==> config.mk <==
export PLATFORM = ihp-sg13g2
export DESIGN_NAME = imem_loader_flat
export DESIGN_NICKNAME = d
export VERILOG_FILES = /design/src/rtl/imem_loader_if.sv /design/src/rtl/imem_loader.sv /design/src/flat_wrapper.sv
export SDC_FILE = /design/constraint.sdc
export NUM_CORES = 1
export LEC_CHECK = 0
export ABC_CLOCK_PERIOD_IN_PS = 2200
export BUFFER_PORTS_ARGS = -buffer_cell sg13g2_buf_2
export CORE_AREA = 22 22 143 146
export CTS_CLUSTER_DIAMETER = 120
export DETAILED_ROUTE_END_ITERATION = 8
export DIE_AREA = 0 0 165 168
export PLACE_DENSITY = 0.85
export SKIP_CTS_REPAIR_TIMING = 1
export SLEW_MARGIN = 5
export SYNTH_ARGS = -nofsm -noshare
export SYNTH_HDL_FRONTEND = slang
export SYNTH_SLANG_ARGS = --single-unit
==> constraint.sdc <==
create_clock -name clk -period 2.2 [get_ports clk]
set_clock_uncertainty 0.15 [all_clocks]
set_input_delay 0.33 -clock clk [delete_from_list [all_inputs] [get_ports clk]]
set_output_delay 0.33 -clock clk [all_outputs]
set_load 0.1 [all_outputs]
==> src/rtl/imem_loader_if.sv <==
// Byte-stream / imem-write bundle for imem_loader. The host drives the master
// modport; the loader uses the slave modport.
interface imem_loader_if #(
  parameter int DWIDTH     = 16,
  parameter int ADDR_WIDTH = 16
);
  logic                  start;
  logic [7:0]            byte_in;
  logic                  byte_valid;
  logic                  byte_ready;
  logic [DWIDTH-1:0]     imem_data;
  logic [ADDR_WIDTH-1:0] imem_addr;
  logic                  imem_we;
  logic [15:0]           words_written;
  logic                  busy;
  logic                  cpu_hold;
  logic                  done;
  logic                  error;

  modport master (
    output start, byte_in, byte_valid,
    input  byte_ready, imem_data, imem_addr, imem_we, words_written,
           busy, cpu_hold, done, error
  );

  modport slave (
    input  start, byte_in, byte_valid,
    output byte_ready, imem_data, imem_addr, imem_we, words_written,
           busy, cpu_hold, done, error
  );
endinterface

==> src/rtl/imem_loader.sv <==
// Boot loader: assembles little-endian 16-bit words from a byte stream and writes
// them to consecutive imem addresses. Define IMEM_LOAD_CHECKSUM_EN for a trailing XOR checksum byte.
module imem_loader #(
  parameter int                    DWIDTH     = 16,
  parameter int                    ADDR_WIDTH = 16,
  parameter logic [ADDR_WIDTH-1:0] BASE_ADDR  = '0
) (
  input  logic         clk,
  input  logic         rst_n,
  imem_loader_if.slave bus
);

  typedef enum logic [2:0] {
    S_IDLE,
    S_LEN_LO,
    S_LEN_HI,
    S_DATA_LO,
    S_DATA_HI,
    S_WRITE,
    S_DONE
`ifdef IMEM_LOAD_CHECKSUM_EN
    , S_CHK
`endif
  } state_t;

`ifdef IMEM_LOAD_CHECKSUM_EN
  localparam state_t S_FINAL = S_CHK;
`else
  localparam state_t S_FINAL = S_DONE;
`endif

  state_t                state_q, state_d;
  logic [15:0]           len_q, len_d;
  logic [7:0]            lo_q, lo_d;
  logic [DWIDTH-1:0]     data_q, data_d;
  logic [ADDR_WIDTH-1:0] addr_q, addr_d;
  logic [ADDR_WIDTH-1:0] idx_q, idx_d;
  logic [15:0]           wcnt_q, wcnt_d;
  logic                  byte_ready;
  logic                  xfer;
`ifdef IMEM_LOAD_CHECKSUM_EN
  logic [7:0]            csum_q, csum_d;
  logic                  err_q, err_d;
`endif

  always_comb begin
    byte_ready = 1'b0;
    case (state_q)
      S_LEN_LO, S_LEN_HI, S_DATA_LO, S_DATA_HI: byte_ready = 1'b1;
`ifdef IMEM_LOAD_CHECKSUM_EN
      S_CHK:                                    byte_ready = 1'b1;
`endif
      default:                                  byte_ready = 1'b0;
    endcase
  end

  assign xfer = bus.byte_valid && byte_ready;

  always_comb begin
    state_d = state_q;
    len_d   = len_q;
    lo_d    = lo_q;
    data_d  = data_q;
    addr_d  = addr_q;
    idx_d   = idx_q;
    wcnt_d  = wcnt_q;
`ifdef IMEM_LOAD_CHECKSUM_EN
    csum_d  = csum_q;
    err_d   = err_q;
    if (xfer && state_q != S_CHK) csum_d = csum_q ^ bus.byte_in;
`endif
    case (state_q)
      S_IDLE, S_DONE: begin
        if (bus.start) begin
          state_d = S_LEN_LO;
          len_d   = '0;
          idx_d   = '0;
          wcnt_d  = '0;
`ifdef IMEM_LOAD_CHECKSUM_EN
          csum_d  = '0;
          err_d   = 1'b0;
`endif
        end
      end
      S_LEN_LO: begin
        if (xfer) begin
          len_d[7:0] = bus.byte_in;
          state_d    = S_LEN_HI;
        end
      end
      S_LEN_HI: begin
        if (xfer) begin
          len_d[15:8] = bus.byte_in;
          state_d     = ({bus.byte_in, len_q[7:0]} == 16'h0000) ? S_FINAL : S_DATA_LO;
        end
      end
      S_DATA_LO: begin
        if (xfer) begin
          lo_d    = bus.byte_in;
          state_d = S_DATA_HI;
        end
      end
      S_DATA_HI: begin
        // Word and address are registered here so WRITE drives imem purely from flops.
        if (xfer) begin
          data_d  = {bus.byte_in, lo_q};
          addr_d  = BASE_ADDR + idx_q;
          state_d = S_WRITE;
        end
      end
      S_WRITE: begin
        idx_d   = idx_q + 1'b1;
        wcnt_d  = wcnt_q + 16'd1;
        state_d = (wcnt_q + 16'd1 == len_q) ? S_FINAL : S_DATA_LO;
      end
`ifdef IMEM_LOAD_CHECKSUM_EN
      S_CHK: begin
        if (xfer) begin
          err_d   = (bus.byte_in != csum_q);
          state_d = S_DONE;
        end
      end
`endif
      default: state_d = S_IDLE;
    endcase
  end

  always_ff @(posedge clk or negedge rst_n) begin
    if (!rst_n) begin
      state_q <= S_IDLE;
      len_q   <= '0;
      lo_q    <= '0;
      data_q  <= '0;
      addr_q  <= BASE_ADDR;
      idx_q   <= '0;
      wcnt_q  <= '0;
`ifdef IMEM_LOAD_CHECKSUM_EN
      csum_q  <= '0;
      err_q   <= 1'b0;
`endif
    end else begin
      state_q <= state_d;
      len_q   <= len_d;
      lo_q    <= lo_d;
      data_q  <= data_d;
      addr_q  <= addr_d;
      idx_q   <= idx_d;
      wcnt_q  <= wcnt_d;
`ifdef IMEM_LOAD_CHECKSUM_EN
      csum_q  <= csum_d;
      err_q   <= err_d;
`endif
    end
  end

  assign bus.byte_ready    = byte_ready;
  assign bus.imem_data     = data_q;
  assign bus.imem_addr     = addr_q;
  assign bus.imem_we       = (state_q == S_WRITE);
  assign bus.words_written = wcnt_q;
  assign bus.busy          = (state_q != S_IDLE) && (state_q != S_DONE);
  assign bus.cpu_hold      = bus.busy;
  assign bus.done          = (state_q == S_DONE);
`ifdef IMEM_LOAD_CHECKSUM_EN
  assign bus.error         = err_q;
`else
  assign bus.error         = 1'b0;
`endif

endmodule

==> src/flat_wrapper.sv <==
// flat-port wrapper written by rule: the top's interface ports become plain ports
module imem_loader_flat 
#(
  parameter int                    DWIDTH     = 16,
  parameter int                    ADDR_WIDTH = 16,
  parameter logic [ADDR_WIDTH-1:0] BASE_ADDR  = '0
)
  (clk, rst_n, bus_start, bus_byte_in, bus_byte_valid, bus_byte_ready, bus_imem_data, bus_imem_addr, bus_imem_we, bus_words_written, bus_busy, bus_cpu_hold, bus_done, bus_error);
  imem_loader_if #(.DWIDTH(DWIDTH), .ADDR_WIDTH(ADDR_WIDTH)) bus_i ();
  input  logic clk;
  input  logic rst_n;
  input wire logic [$bits(bus_i.start)-1:0] bus_start;
  input wire logic [$bits(bus_i.byte_in)-1:0] bus_byte_in;
  input wire logic [$bits(bus_i.byte_valid)-1:0] bus_byte_valid;
  output wire logic [$bits(bus_i.byte_ready)-1:0] bus_byte_ready;
  output wire logic [$bits(bus_i.imem_data)-1:0] bus_imem_data;
  output wire logic [$bits(bus_i.imem_addr)-1:0] bus_imem_addr;
  output wire logic [$bits(bus_i.imem_we)-1:0] bus_imem_we;
  output wire logic [$bits(bus_i.words_written)-1:0] bus_words_written;
  output wire logic [$bits(bus_i.busy)-1:0] bus_busy;
  output wire logic [$bits(bus_i.cpu_hold)-1:0] bus_cpu_hold;
  output wire logic [$bits(bus_i.done)-1:0] bus_done;
  output wire logic [$bits(bus_i.error)-1:0] bus_error;
  assign bus_i.start = bus_start;
  assign bus_i.byte_in = bus_byte_in;
  assign bus_i.byte_valid = bus_byte_valid;
  assign bus_byte_ready = bus_i.byte_ready;
  assign bus_imem_data = bus_i.imem_data;
  assign bus_imem_addr = bus_i.imem_addr;
  assign bus_imem_we = bus_i.imem_we;
  assign bus_words_written = bus_i.words_written;
  assign bus_busy = bus_i.busy;
  assign bus_cpu_hold = bus_i.cpu_hold;
  assign bus_done = bus_i.done;
  assign bus_error = bus_i.error;
  imem_loader #(.DWIDTH(DWIDTH), .ADDR_WIDTH(ADDR_WIDTH), .BASE_ADDR(BASE_ADDR)) u_core (.clk(clk), .rst_n(rst_n), .bus(bus_i));
endmodule
==> After elaboration in Yosys (flattened, before gate mapping) <==
Cells that the tools add are included.
{ "classes": {"n_addsub": 2, "n_eq_ne": 13, "n_mux": 15, "reduce_logical": 16} }
{ "op_table": {"columns": ["cell", "n"], "rows": [
  ["one-hot mux 16 bit (2 select lines)", 2],
  ["adder 16 x 1 -> 16 bit, second input constant", 2],
  ["one-hot mux 8 bit (2 select lines)", 2],
  ["two-way mux 3 bit", 7],
  ["one-hot mux 3 bit (6 select lines)", 1],
  ["equality test 16 bit", 1],
  ["logical NOT 16 bit", 1],
  ["two-way mux 16 bit", 1],
  ["equality test 3 bit, second input constant", 3],
  ["two-way mux 8 bit", 1],
  ["!= test 2 x 1 -> 1 bit, second input constant", 4],
  ["equality test 3 x 2 -> 1 bit, second input constant", 2],
  ["AND reduction 2 bit", 3],
  ["AND reduction 3 bit", 2],
  ["nonzero test 2 bit", 3],
  ["AND reduction 5 bit", 1],
  ["OR reduction 4 bit", 1],
  ["equality test 3 x 1 -> 1 bit, second input constant", 1],
  ["logical NOT 3 bit", 1],
  ["!= test 3 bit, second input constant", 1],
  ["nonzero test 3 bit", 1],
  ["logical AND 1 bit", 2],
  ["!= test 2 bit, second input constant", 1],
  ["OR reduction 2 bit", 1],
  ["two-way mux 1 bit", 1]
]} }
{ "word_totals": {"regBits": 91, "in_bits": 12} }

==> Logic depth before layout (Yosys ltp) <==
Gate-level depths: netlist (run 1).
{ "depth": {"depth_word": 6, "ltp_mapped": 10} }

==> Least setup slack after synthesis (run 1) <==
No wires, ideal clock.
{ "synth_path": {"path_type": "reg-to-reg", "from": "register u_core.wcnt_q[0], in the netlist u_core.bus.words_written[0]", "to": "register u_core.state_q[2]", "setup_ns": 0.117, "arrival_ns": 1.819, "required_ns": 1.933, "setup_slack_ns": 0.114, "stages_incl_launch_ff": 11, "path_cell_list": "dfrbpq_1 > buf_4 > nand4_1 > buf_4 > nor3_2 > and3_1 > buf_2 > xnor2_1 > nand4_1 > nor4_2 > a21o_1"} }
{ "synth_via": {"elab_chain_cells": 4} }
{ "synth_lines": {"columns": ["item", "line_no", "source"], "rows": [
  ["from (decl)", "imem_loader.sv:38", "logic [15:0] wcnt_q, wcnt_d;"],
  ["from (signal assigned)", "imem_loader.sv:148", "wcnt_q <= wcnt_d;"],
  ["adder 16 x 1 -> 16 bit", "imem_loader.sv:114", "state_d = (wcnt_q + 16'd1 == len_q) ? S_FINAL : S_DATA_LO;"],
  ["equality test 16 bit", "imem_loader.sv:114", null],
  ["two-way mux 3 bit", "imem_loader.sv:114", null],
  ["one-hot mux 3 bit (6 select lines)", "imem_loader.sv:72", "case (state_q)"],
  ["to (signal assigned)", "imem_loader.sv:142", "state_q <= state_d;"],
  ["to (decl)", "imem_loader.sv:32", "state_t state_q, state_d;"]
]} }
No other way between the ends.
A chain may end at the register's enable or synchronous reset.

==> Worst setup path after layout (run 1) <==
{ "layout_path": {"from": "register u_core.idx_q[1]", "to": "register u_core.idx_q[15]"} }
{ "layout_via": {"elab_chain_cells": 2} }
{ "layout_lines": {"columns": ["item", "line_no", "source"], "rows": [
  ["from (decl)", "imem_loader.sv:37", "logic [ADDR_WIDTH-1:0] idx_q, idx_d;"],
  ["from (signal assigned)", "imem_loader.sv:147", "idx_q <= idx_d;"],
  ["adder 16 x 1 -> 16 bit", "imem_loader.sv:112", "idx_d = idx_q + 1'b1;"],
  ["one-hot mux 16 bit (2 select lines)", "imem_loader.sv:72", null]
]} }
No other way between the ends.

==> results of run 1 <==
==> state kept, by name (all words and copies together), names as in the netlist <==
register,cells
u_core.bus.words_written,16
u_core.state_q,3
u_core.idx_q,16
u_core.bus.imem_addr,16
u_core.len_q,16
u_core.bus.imem_data,16
u_core.lo_q,8
==> report_power, final <==
group	internal [mW]	switching, mW
logic	0.691	1.79
clock network	0.555	0.404
registers	2.97	0.237
total	4.21	2.43
==> final timing paths <==
check | to | slack [ps] | depth (start not counted)
max in group asynchronous | u_core.bus.imem_addr[12] | 1280 | 3
hold / removal | u_core.len_q[10] | 50 | 3
hold reg to reg | u_core.bus.imem_addr[3] | 140 | 2
setup reg to reg | u_core.idx_q[15] | 280 | 7
min in group asynchronous | u_core.bus.imem_addr[15] | 90 | 1
setup / recovery | u_core.idx_q[15] | 280 | 7
==> final cells by class <==
type                       instances  area [µm²]  area share
inverter                          33         180      0.0192
clock inverter                     5        27.2     0.00291
timing repair buffer             115         954       0.102
clock buffer                      17         392      0.0419
tie                                1        7.26    0.000776
multi-input combinational        308        3330       0.357
sequential                        91        4460       0.477
==> tightest hold or removal path: cells and delay by family <==
kind	cells	cell delay, ps
compound gates	1	40
buf+inv	1	80
simple gates	1	40
==> stage by stage <==
| stage | std cells | area, µm² |
|---|---|---|
| floorplan | 469 | 8320 |
| global placement | 548 | 8930 |
| detailed placement | 548 | 8930 |
| CTS | 570 | 9350 |
| global route | 570 | 9350 |
| finish | 570 | 9350 |
==> routing by layer <==
metal | up-vias | wire [µm] | global-route usage
Metal5 | - | 23 | 0
Metal4 | 2 | 634 | 0.000651
Metal3 | 129 | 6830 | 0.121
Metal2 | 1663 | 7780 | 0.187
Metal1 | 1890 | - | -
==> cells by family (layout without fill, tap and decap cells) <==
logic type,Yosys count,after routing,share of synthesized area
AND/OR/NAND/NOR,137,137,0.150
AO/OA/AOI/OAI,114,114,0.129
flip-flops,91,91,0.536
buffers and inverters,69,170,0.0630
multiplexers,38,38,0.0878
XOR/XNOR,19,19,0.0331
other,1,1,0.000872
==> cells in the final DEF (no fill, tap or decap), types with 10 or more instances in the layout <==
cell,instances
buf_1,49
o21ai_1,78
dfrbpq_1,91
a21oi_1,22
inv_1,38
nor2_1,31
buf_8,16
nand3_1,28
nand2_1,28
nor3_1,10
xor2_1,11
buf_2,66
mux2_1,35
==> impl_results.md, run 1 <==
* Tmin final at 1920 ps
* Grt ovf at 0
* Worst rel slew slack at 0.835
* Net Count, Synth at 481
* Post-Route WL at 15,300 µm
* Post-DP HPWL at 11,800 µm
* Die footprint at 0.0277 mm²
* Count leader, synth: dfrbpq_1
* Status: complete, but fails checks
* Failing checks: max-fanout violations
* Req. time, crit path at 2270 ps
* Critical path class: reg -> reg
* Root Driver: buf_4
* WHS at 47.8 ps
* Dpl ws at 336 ps
* Fmax at 0.520 GHz
* Chip Width at 165 µm
* Max cap viols at 0
* Worst min-delay path class: in -> reg
* Slowest cell on crit path: nand4_1
* Layout fillers at 693
* Critical Path Max Stage Delay at 310 ps
* Count of final hold-check violations at 0
* I/O pin cnt at 66
* Initial DRT Pass Iterations at 4
* Max-fanout violation count at 1
* Synth Flop Type: dfrbpq_1
* Drt drc at 0
* Post-Route Utilization at 0.642
* RSZ-0062 raised after global routing: no
* Rows at 32
* Fin crit share at 0.874
* Sequential share of the synthesized area at 0.536
* Critical Path Fanout Max at 7
* CP endpoint kind: flop
* Largest net degree at the start of global routing at 17
* Sink Count at 91
* # port buffers at 64
* CTS tree: built
* H-tree depth at 4
* Routed WL per cell at 26.8 µm
* N_diodes at 0
* Total power at 6.64 mW
* Mapped Area at 0.00832 mm²
* Area of the core at 0.0146 mm²
* GP Congestion at 0.528
* Total number of vias at 3,684
* Synth top cells by count: dfrbpq_1, o21ai_1, mux2_1
* Power density over the cells at 710 mW/mm²
* Die height at 168 µm
* Synth top area cells: dfrbpq_1, o21ai_1, mux2_1, nand3_1, nor2_1
* Clock-pin slew on the worst setup and hold paths at 30 ps
* WP data arrival at 1990 ps
* Synth Register Bits at 91
* CP cell instances: nand4_1 -> nor3_2 -> nand4_1 -> nor3_2 -> nand3_1 -> nor4_2 -> a21o_1
* Worst-margin pin slew at 413 ps
* Distinct cells, synth at 31
* Area Growth Syn to Fin at 12.4%
* Share of layout cells above drive strength 1 at 0.158
* Initial Util at 0.571
* TritonCTS buffer count at 17
* Min-delay src: bus_byte_in[2]
* Top Family by Delay on Critical Path: simple AND/OR/NAND/NOR gates
* Setup violators final at 0
* Critical Path Source: u_core.idx_q[1]
* Routed Antenna Nets at 0
* Gr usage total at 0.0757
* Synth top area share at 0.536
* Leak at 386 nW
* Vias in the first global route at 3,685
* Setup_tns at 0 ps
* YS warnings at 1
* Buffer and inverter count on the worst path at 0
* Worst skew pair latency at 340 ps
* Clk buf depth at 2
* Initial drt markers at 212
* Worst setup margin at 277 ps
* Tap cell count at 0
* Crit start category: flop
* Peak VDD IR at 7.61 mV
* Reg2Reg Launch Point: u_core.idx_q[1]
* Vias per inst at 6.46
* Count of final max-slew check failures at 0
* Avg Inst Size Synth at 17.7 µm²
* First-pass GRT wire length at 23,900 µm
* Final nets at 579
* Post-synthesis cell count at 469
* Yosys top cell by area: dfrbpq_1
* Initial antenna violation count at 0
Note: power is estimated with default switching activity, not from simulation.
==> run 2, diff against run 1 <==
- BUFFER_PORTS_ARGS: -buffer_cell sg13g2_buf_2 -> -buffer_cell sg13g2_buf_1
- CORE_AREA: 22 22 143 146 -> 25 25 146 149
- DIE_AREA: 0 0 165 168 -> 0 0 171 174
- SKIP_CTS_REPAIR_TIMING: 1 -> not set
==> run 2 against run 1 <==
- the flow still finishes with violations (max-fanout violations)
- die area increased by 7.3%
- register-to-register slack improved by 50 ps
- maximum frequency increased by 2.7%
- wire length decreased by 1.0%
- hold slack improved by 21 ps
- sequential cell count unchanged
- non-clock buffer count decreased by 1
- power decreased by 1.3%
- worst setup slack improved by 51 ps
- count of clock-buffer cells in the layout unchanged
- critical path type unchanged
==> impl_results.md, run 2 (synthesized netlist as in run 1, its figures left out) <==
* Status: complete, but fails checks
* Failing checks: max-fanout violations
* WHS at 69.1 ps (+21.2 ps)
* Reg2Reg Launch Point: u_core.bus.words_written[2]
* Root Driver: buf_4
* Setup Buffers After CTS at 0
* Worst reg2reg endpoint: u_core.state_q[2]
* Hold endpoint: u_core.len_q[12]
* Worst-margin pin slew at 463 ps (+49.7 ps)
* Routed WL per cell at 26.6 µm (-0.83%)
* Resized cells post-CTS at 0
* Die footprint at 0.0298 mm² (+7.3%)
* Critical Path Fanout Max at 7 (unchanged)
* Switching part of the total at 0.368 (+0.00266)
* TritonCTS buffer count at 17 (unchanged)
* Setup violators final at 0 (unchanged)
* Peak VDD IR at 8.33 mV (+9.6%)
* Largest net degree at the start of global routing at 17 (unchanged)
* R2R setup slack at 330 ps (+50 ps)
* Most common cell after layout, fill and taps aside: buf_1
* GP Congestion at 0.534 (+1.2%)
* WP data arrival at 1940 ps (-50 ps)
* Count of final hold-check violations at 0 (unchanged)
* Vias per inst at 6.43 (-0.50%)
* Req. time, crit path at 2270 ps (about the same)
* Clock-pin slew on the worst setup and hold paths at 40 ps (about the same)
* Area of the core at 0.0146 mm² (unchanged)
* Rows at 32 (unchanged)
* Clock share of power at 0.146 (about the same)
* Worst Hold Depth at 3 (unchanged)
* Register area at 0.00446 mm² (unchanged)
* Worst rel slew slack at 0.815 (-0.0198)
* Reg2Reg Depth at 7 (unchanged)
* DP Cell Count at 547 (-0.18%)
* N_diodes at 0 (unchanged)
* Fmax at 0.534 GHz (+2.7%)
* Setup_tns at 0 ps (unchanged)
* Sequential Power Share at 0.488 (+0.006)
* Sink Count at 91 (unchanged)
* Worst skew pair latency at 340 ps (about the same)
* Total number of vias at 3,659 (-0.68%)
* Initial drt markers at 306 (+44%)
* Dpl ws at 373 ps (+36.6 ps)
* Die height at 174 µm (+3.6%)
* CP endpoint kind: flop
* Gr usage total at 0.0706 (-0.00503)
* Int Pwr at 4.14 mW (-1.7%)
* # port buffers at 64 (unchanged)
* Critical path class: reg -> reg
* Initial DRT Pass Iterations at 4 (unchanged)
* Crit start category: flop
* Slowest cell on crit path: nand4_1
* Post-Layout Cell Count at 569 (-0.18%)
* I/O pin cnt at 66 (unchanged)
* Post-CTS Hold Fix Bufs at 0
* Gate power share at 0.367 (-0.006)
* Tap cell count at 0 (unchanged)
* Max-fanout violation count at 1 (unchanged)
* Fin crit share at 0.851 (-0.0232)
* Post-Route WL at 15,100 µm (-1.0%)
* Final nets at 578 (-0.17%)
* Net Switching at 2.41 mW (-0.57%)
* Area occupied by multi-input gates at 0.00333 mm² (unchanged)
* Worst setup margin at 328 ps (+51.0 ps)
* Count of final max-slew check failures at 0 (unchanged)
* Worst min-delay path class: in -> reg
* Vias in the first global route at 3,727 (+1.1%)
* H-tree depth at 4 (unchanged)
* Routed Antenna Nets at 0 (unchanged)
* Grt ovf at 0 (unchanged)
* First-pass GRT wire length at 24,200 µm (+1.4%)
* Initial Util at 0.571 (unchanged)
* Drt drc at 0 (unchanged)
* Chip Width at 171 µm (+3.6%)
* Post-DP HPWL at 11,900 µm (+1.2%)
* Post-Route Utilization at 0.633 (-0.00847)
* Max cap viols at 0 (unchanged)
* Area Growth Syn to Fin at 10.9%
* Clk buf depth at 2 (unchanged)
* Leak at 386 nW (about the same)
* Layout fillers at 714 (+3.0%)
* Tmin final at 1870 ps (-51.0 ps)
* RSZ-0062 raised after global routing: no
* Most used cell, CP: nand4_1
* Critical Path Max Stage Delay at 410 ps (+100 ps)
* Power density over the cells at 710 mW/mm² (about the same)
* Share of layout cells above drive strength 1 at 0.0457 (-0.112)
* Initial antenna violation count at 0 (unchanged)
* Min-delay src: bus_byte_in[4]
* CP cell instances: nand4_1 -> nor3_2 -> and3_1 -> xnor2_1 -> nand4_1 -> nor4_2 -> a21o_1
* CTS tree: built
* Commonest cells after routing, fill and taps aside: buf_1, dfrbpq_1, o21ai_1, inv_1, mux2_1
-- run 2: cell types whose count changed in the layout (fill, tap and decap cells not counted), sizes merged --
cell	before	now
buf	132	131
-- run 2: final cells by class --
type                    count  share of cell area
flip-flops and latches     91               0.483
clock inverters             5             0.00295
multi-input cells         308               0.361
repair buffers            114              0.0900
clock buffers              17              0.0425
tie cells                   1            0.000786
inverters                  33              0.0195
-- run 2: power by group through the flow --
stage               sequential (mW)  combinational [mW]  clock [mW]
floorplan                      4.03                1.16           0
global placement               3.20                2.35           0
detailed placement             3.22                2.41           0
CTS                            3.20                2.42       0.970
global route                   3.25                2.57        1.04
finish                         3.20                2.40       0.954
-- run 2: how the worst max path moves through the flow --
| stage | endpoint | depth (start not counted) | from |
|---|---|---|---|
| global route | u_core.state_q[2] | 7 | u_core.bus.words_written[2] |
| CTS | u_core.state_q[2] | 7 | u_core.bus.words_written[2] |
| global placement | u_core.state_q[2] | 7 | u_core.bus.words_written[2] |
| finish | u_core.state_q[2] | 7 | u_core.bus.words_written[2] |
| detailed placement | u_core.state_q[2] | 7 | u_core.bus.words_written[2] |
| floorplan | u_core.state_q[2] | 10 | u_core.bus.words_written[0] |
-- run 2: routing by layer --
metal,up-vias,global-route usage,wire length (µm)
Metal5,-,0,0
Metal4,0,0.000445,507
Metal3,100,0.115,7020
Metal2,1670,0.172,7590
Metal1,1889,-,-
-- run 2: critical path: cells and delay by family, from the launching register on --
family | cells | cell delay (ps)
simple gates | 5 | 1110
flops | 1 | 230
compound gates | 1 | 140
xor+xnor | 1 | 120
-- run 2: stage by stage --
step           power (mW)  area (µm²)
2_1_floorplan        5.19        8320
3_3_place_gp         5.55        8810
3_5_place_dp         5.63        8810
4_1_cts              6.59        9230
5_1_grt              6.86        9230
6_report             6.55        9230
==> run 3, diff against run 2 <==
- ABC_CLOCK_PERIOD_IN_PS: 2200 -> not set
- CORE_AREA: 25 25 146 149 -> 18 18 139 142
- DIE_AREA: 0 0 171 174 -> 0 0 157 160
==> run 3 against run 2 <==
- sequential share of layout area shrank 0.12 points
- the flow still finishes with violations (max-fanout violations)
- final area grew 0.26%
- die area shrank 16%
- clock power is essentially flat
- hold slack gained 9.9 ps
- register-to-register slack lost 40 ps
- critical path depth is the same
==> impl_results.md, run 3 (synthesized netlist as in run 1, its figures left out) <==
* Status: complete, but fails checks
* Failing checks: max-fanout violations
* Power density over the cells at 709 mW/mm² (-0.14%)
* Reg2Reg Depth at 7 (unchanged)
* Tap cell count at 0 (unchanged)
* Post-CTS Hold Fix Bufs at 0 (unchanged)
* Root Driver: buf_4
* Layout fillers at 680 (-4.8%)
* Chip Width at 157 µm (-8.2%)
* Slowest cell on crit path: nand4_1
* CTS tree: built
* Initial antenna violation count at 0 (unchanged)
* Total power at 6.56 mW (+0.11%)
* Max-fanout violation count at 1 (unchanged)
* Die height at 160 µm (-8.0%)
* Crit start category: flop
* RSZ-0062 raised after global routing: no
* Routed WL per cell at 26.4 µm (-0.68%)
* Fmax at 0.523 GHz (-2.0%)
* H-tree depth at 4 (unchanged)
* Fin crit share at 0.868 (+0.0176)
* Area of the core at 0.0146 mm² (unchanged)
* Clk buf depth at 2 (unchanged)
* Min-delay src: bus_byte_in[2]
* CP endpoint kind: flop
* WP data arrival at 1970 ps (+30 ps)
* Die footprint at 0.0251 mm² (-16%)
* Clock-pin slew on the worst setup and hold paths at 40 ps (about the same)
* Sink Count at 91 (unchanged)
* Metal2 usage at 0.208 (+0.0353)
* CP cell instances: nand4_1 -> nor3_2 -> nand4_1 -> nor3_2 -> nand3_1 -> nor4_2 -> a21o_1
* First-pass GRT wire length at 24,200 µm (about the same)
* Initial Util at 0.571 (unchanged)
* Critical Path Fanout Max at 7 (unchanged)
* Worst-margin pin slew at 440 ps (-23.0 ps)
* I/O pin cnt at 66 (unchanged)
* Rows at 32 (unchanged)
* Worst skew pair latency at 330 ps (about the same)
* Setup violators final at 0 (unchanged)
* Setup Buffers After CTS at 0 (unchanged)
* Area Growth Syn to Fin at 11.2%
* Initial DRT Pass Iterations at 4 (unchanged)
* Setup_tns at 0 ps (unchanged)
* Tmin final at 1910 ps (+38.7 ps)
* Drt drc at 0 (unchanged)
* Post-Layout Cell Count at 571 (+0.35%)
* Gr usage total at 0.0831 (+0.0124)
* Post-Route WL at 15,100 µm (-0.33%)
* Reg2Reg Launch Point: u_core.idx_q[1]
* Worst setup margin at 289 ps (-38.7 ps)
* Int Pwr at 4.15 mW (+0.13%)
* Worst reg2reg endpoint: u_core.idx_q[15]
* Area occupied by multi-input gates at 0.00333 mm² (unchanged)
* GRT Max-Usage Layer: Metal2
* Routing usage on Metal3 at 0.129 (+0.0141)
* Post-Route Utilization at 0.635 (+0.00162)
* Commonest cells after routing, fill and taps aside: buf_1, dfrbpq_1, o21ai_1, inv_1, mux2_1
* # port buffers at 64 (unchanged)
* Dpl ws at 343 ps (-30.1 ps)
* Vias per inst at 6.63 (+3.1%)
* Req. time, crit path at 2260 ps (about the same)
* Most common cell after layout, fill and taps aside: buf_1
* N_diodes at 0 (unchanged)
* Worst min-delay path class: in -> reg
* Metal4 usage at 0.00302 (+0.00257)
* Grt ovf at 0 (unchanged)
* Share of layout cells above drive strength 1 at 0.0490 (+0.00334)
* Total number of vias at 3,785 (+3.4%)
* Final nets at 580 (+0.35%)
* Routed Antenna Nets at 0 (unchanged)
* Worst rel slew slack at 0.825 (+0.00918)
* Leak at 391 nW (+1.1%)
* Count of final max-slew check failures at 0 (unchanged)
* Hold endpoint: u_core.len_q[2]
* Clock share of power at 0.145 (about the same)
* Switching part of the total at 0.368 (about the same)
* R2R setup slack at 290 ps (-40 ps)
* Critical Path Max Stage Delay at 300 ps (-110 ps)
* Peak VDD IR at 7.49 mV (-10%)
* Initial drt markers at 410 (+34%)
* Net Switching at 2.42 mW (about the same)
* Max cap viols at 0 (unchanged)
* Register area at 0.00446 mm² (unchanged)
* Gate power share at 0.366 (about the same)
* Critical Path Source: u_core.idx_q[1]
* TritonCTS buffer count at 17 (unchanged)
* Post-DP HPWL at 11,700 µm (-1.8%)
* DP Cell Count at 549 (+0.37%)
* Largest net degree at the start of global routing at 17 (unchanged)
* Count of final hold-check violations at 0 (unchanged)
* Sequential Power Share at 0.489 (about the same)
* GP Congestion at 0.522 (-2.3%)
* Resized cells post-CTS at 0 (unchanged)
* Vias in the first global route at 3,740 (+0.35%)
* Worst Hold Depth at 3 (unchanged)
* Critical path class: reg -> reg
==> run 3: cell count changes in the layout (fill, tap and decap cells not counted) <==
cell   change
buf_2      +1
buf_4      +1
==> run 3: how the worst max path moves through the flow <==
| stage | cells past startpoint | to | slack [ps] |
|---|---|---|---|
| 2_1_floorplan | 10 | u_core.state_q[2] | 110 |
| 3_3_place_gp | 7 | u_core.state_q[2] | 430 |
| 3_5_place_dp | 7 | u_core.idx_q[14] | 340 |
| 4_1_cts | 5 | bus_imem_we | 290 |
| 5_1_grt | 7 | u_core.idx_q[14] | 120 |
| 6_report | 7 | u_core.idx_q[15] | 290 |
==> run 3: metrics by stage <==
stage	instance area [µm²]	hold WS [ps]
2_1_floorplan	8320	121
3_3_place_gp	8830	120
3_5_place_dp	8830	124
4_1_cts	9250	63.1
5_1_grt	9250	70.5
6_report	9250	78.9
==> run 3: cell type report <==
class | instances | area share
Sequential cell | 91 | 0.482
Clock buffer | 17 | 0.0424
Timing Repair Buffer | 116 | 0.0924
Tie cell | 1 | 0.000784
Clock inverter | 5 | 0.00294
Multi-Input combinational cell | 308 | 0.360
Inverter | 33 | 0.0194
==> run 3: power by group through the flow <==
stage | clock network [mW] | logic [mW] | registers [mW]
final | 0.954 | 2.40 | 3.21
after global routing | 1.04 | 2.56 | 3.26
after CTS | 0.975 | 2.41 | 3.21
after detailed placement | 0 | 2.40 | 3.23
after global placement | 0 | 2.34 | 3.20
after floorplan | 0 | 1.16 | 4.03
==> run 3: routing by layer <==
metal / wire, µm / part of all wire / vias up
Metal3: 6760 / 0.45 / 159
Metal1: - / - / 1894
Metal5: 36 / 0.0024 / -
Metal2: 7420 / 0.49 / 1727
Metal4: 853 / 0.057 / 5
==> run 3: worst max-delay path: cells and delay by family (launching register included) <==
kind,cells,cell delay [ps]
simple gates,6,1300
flops,1,250
compound gates,1,100
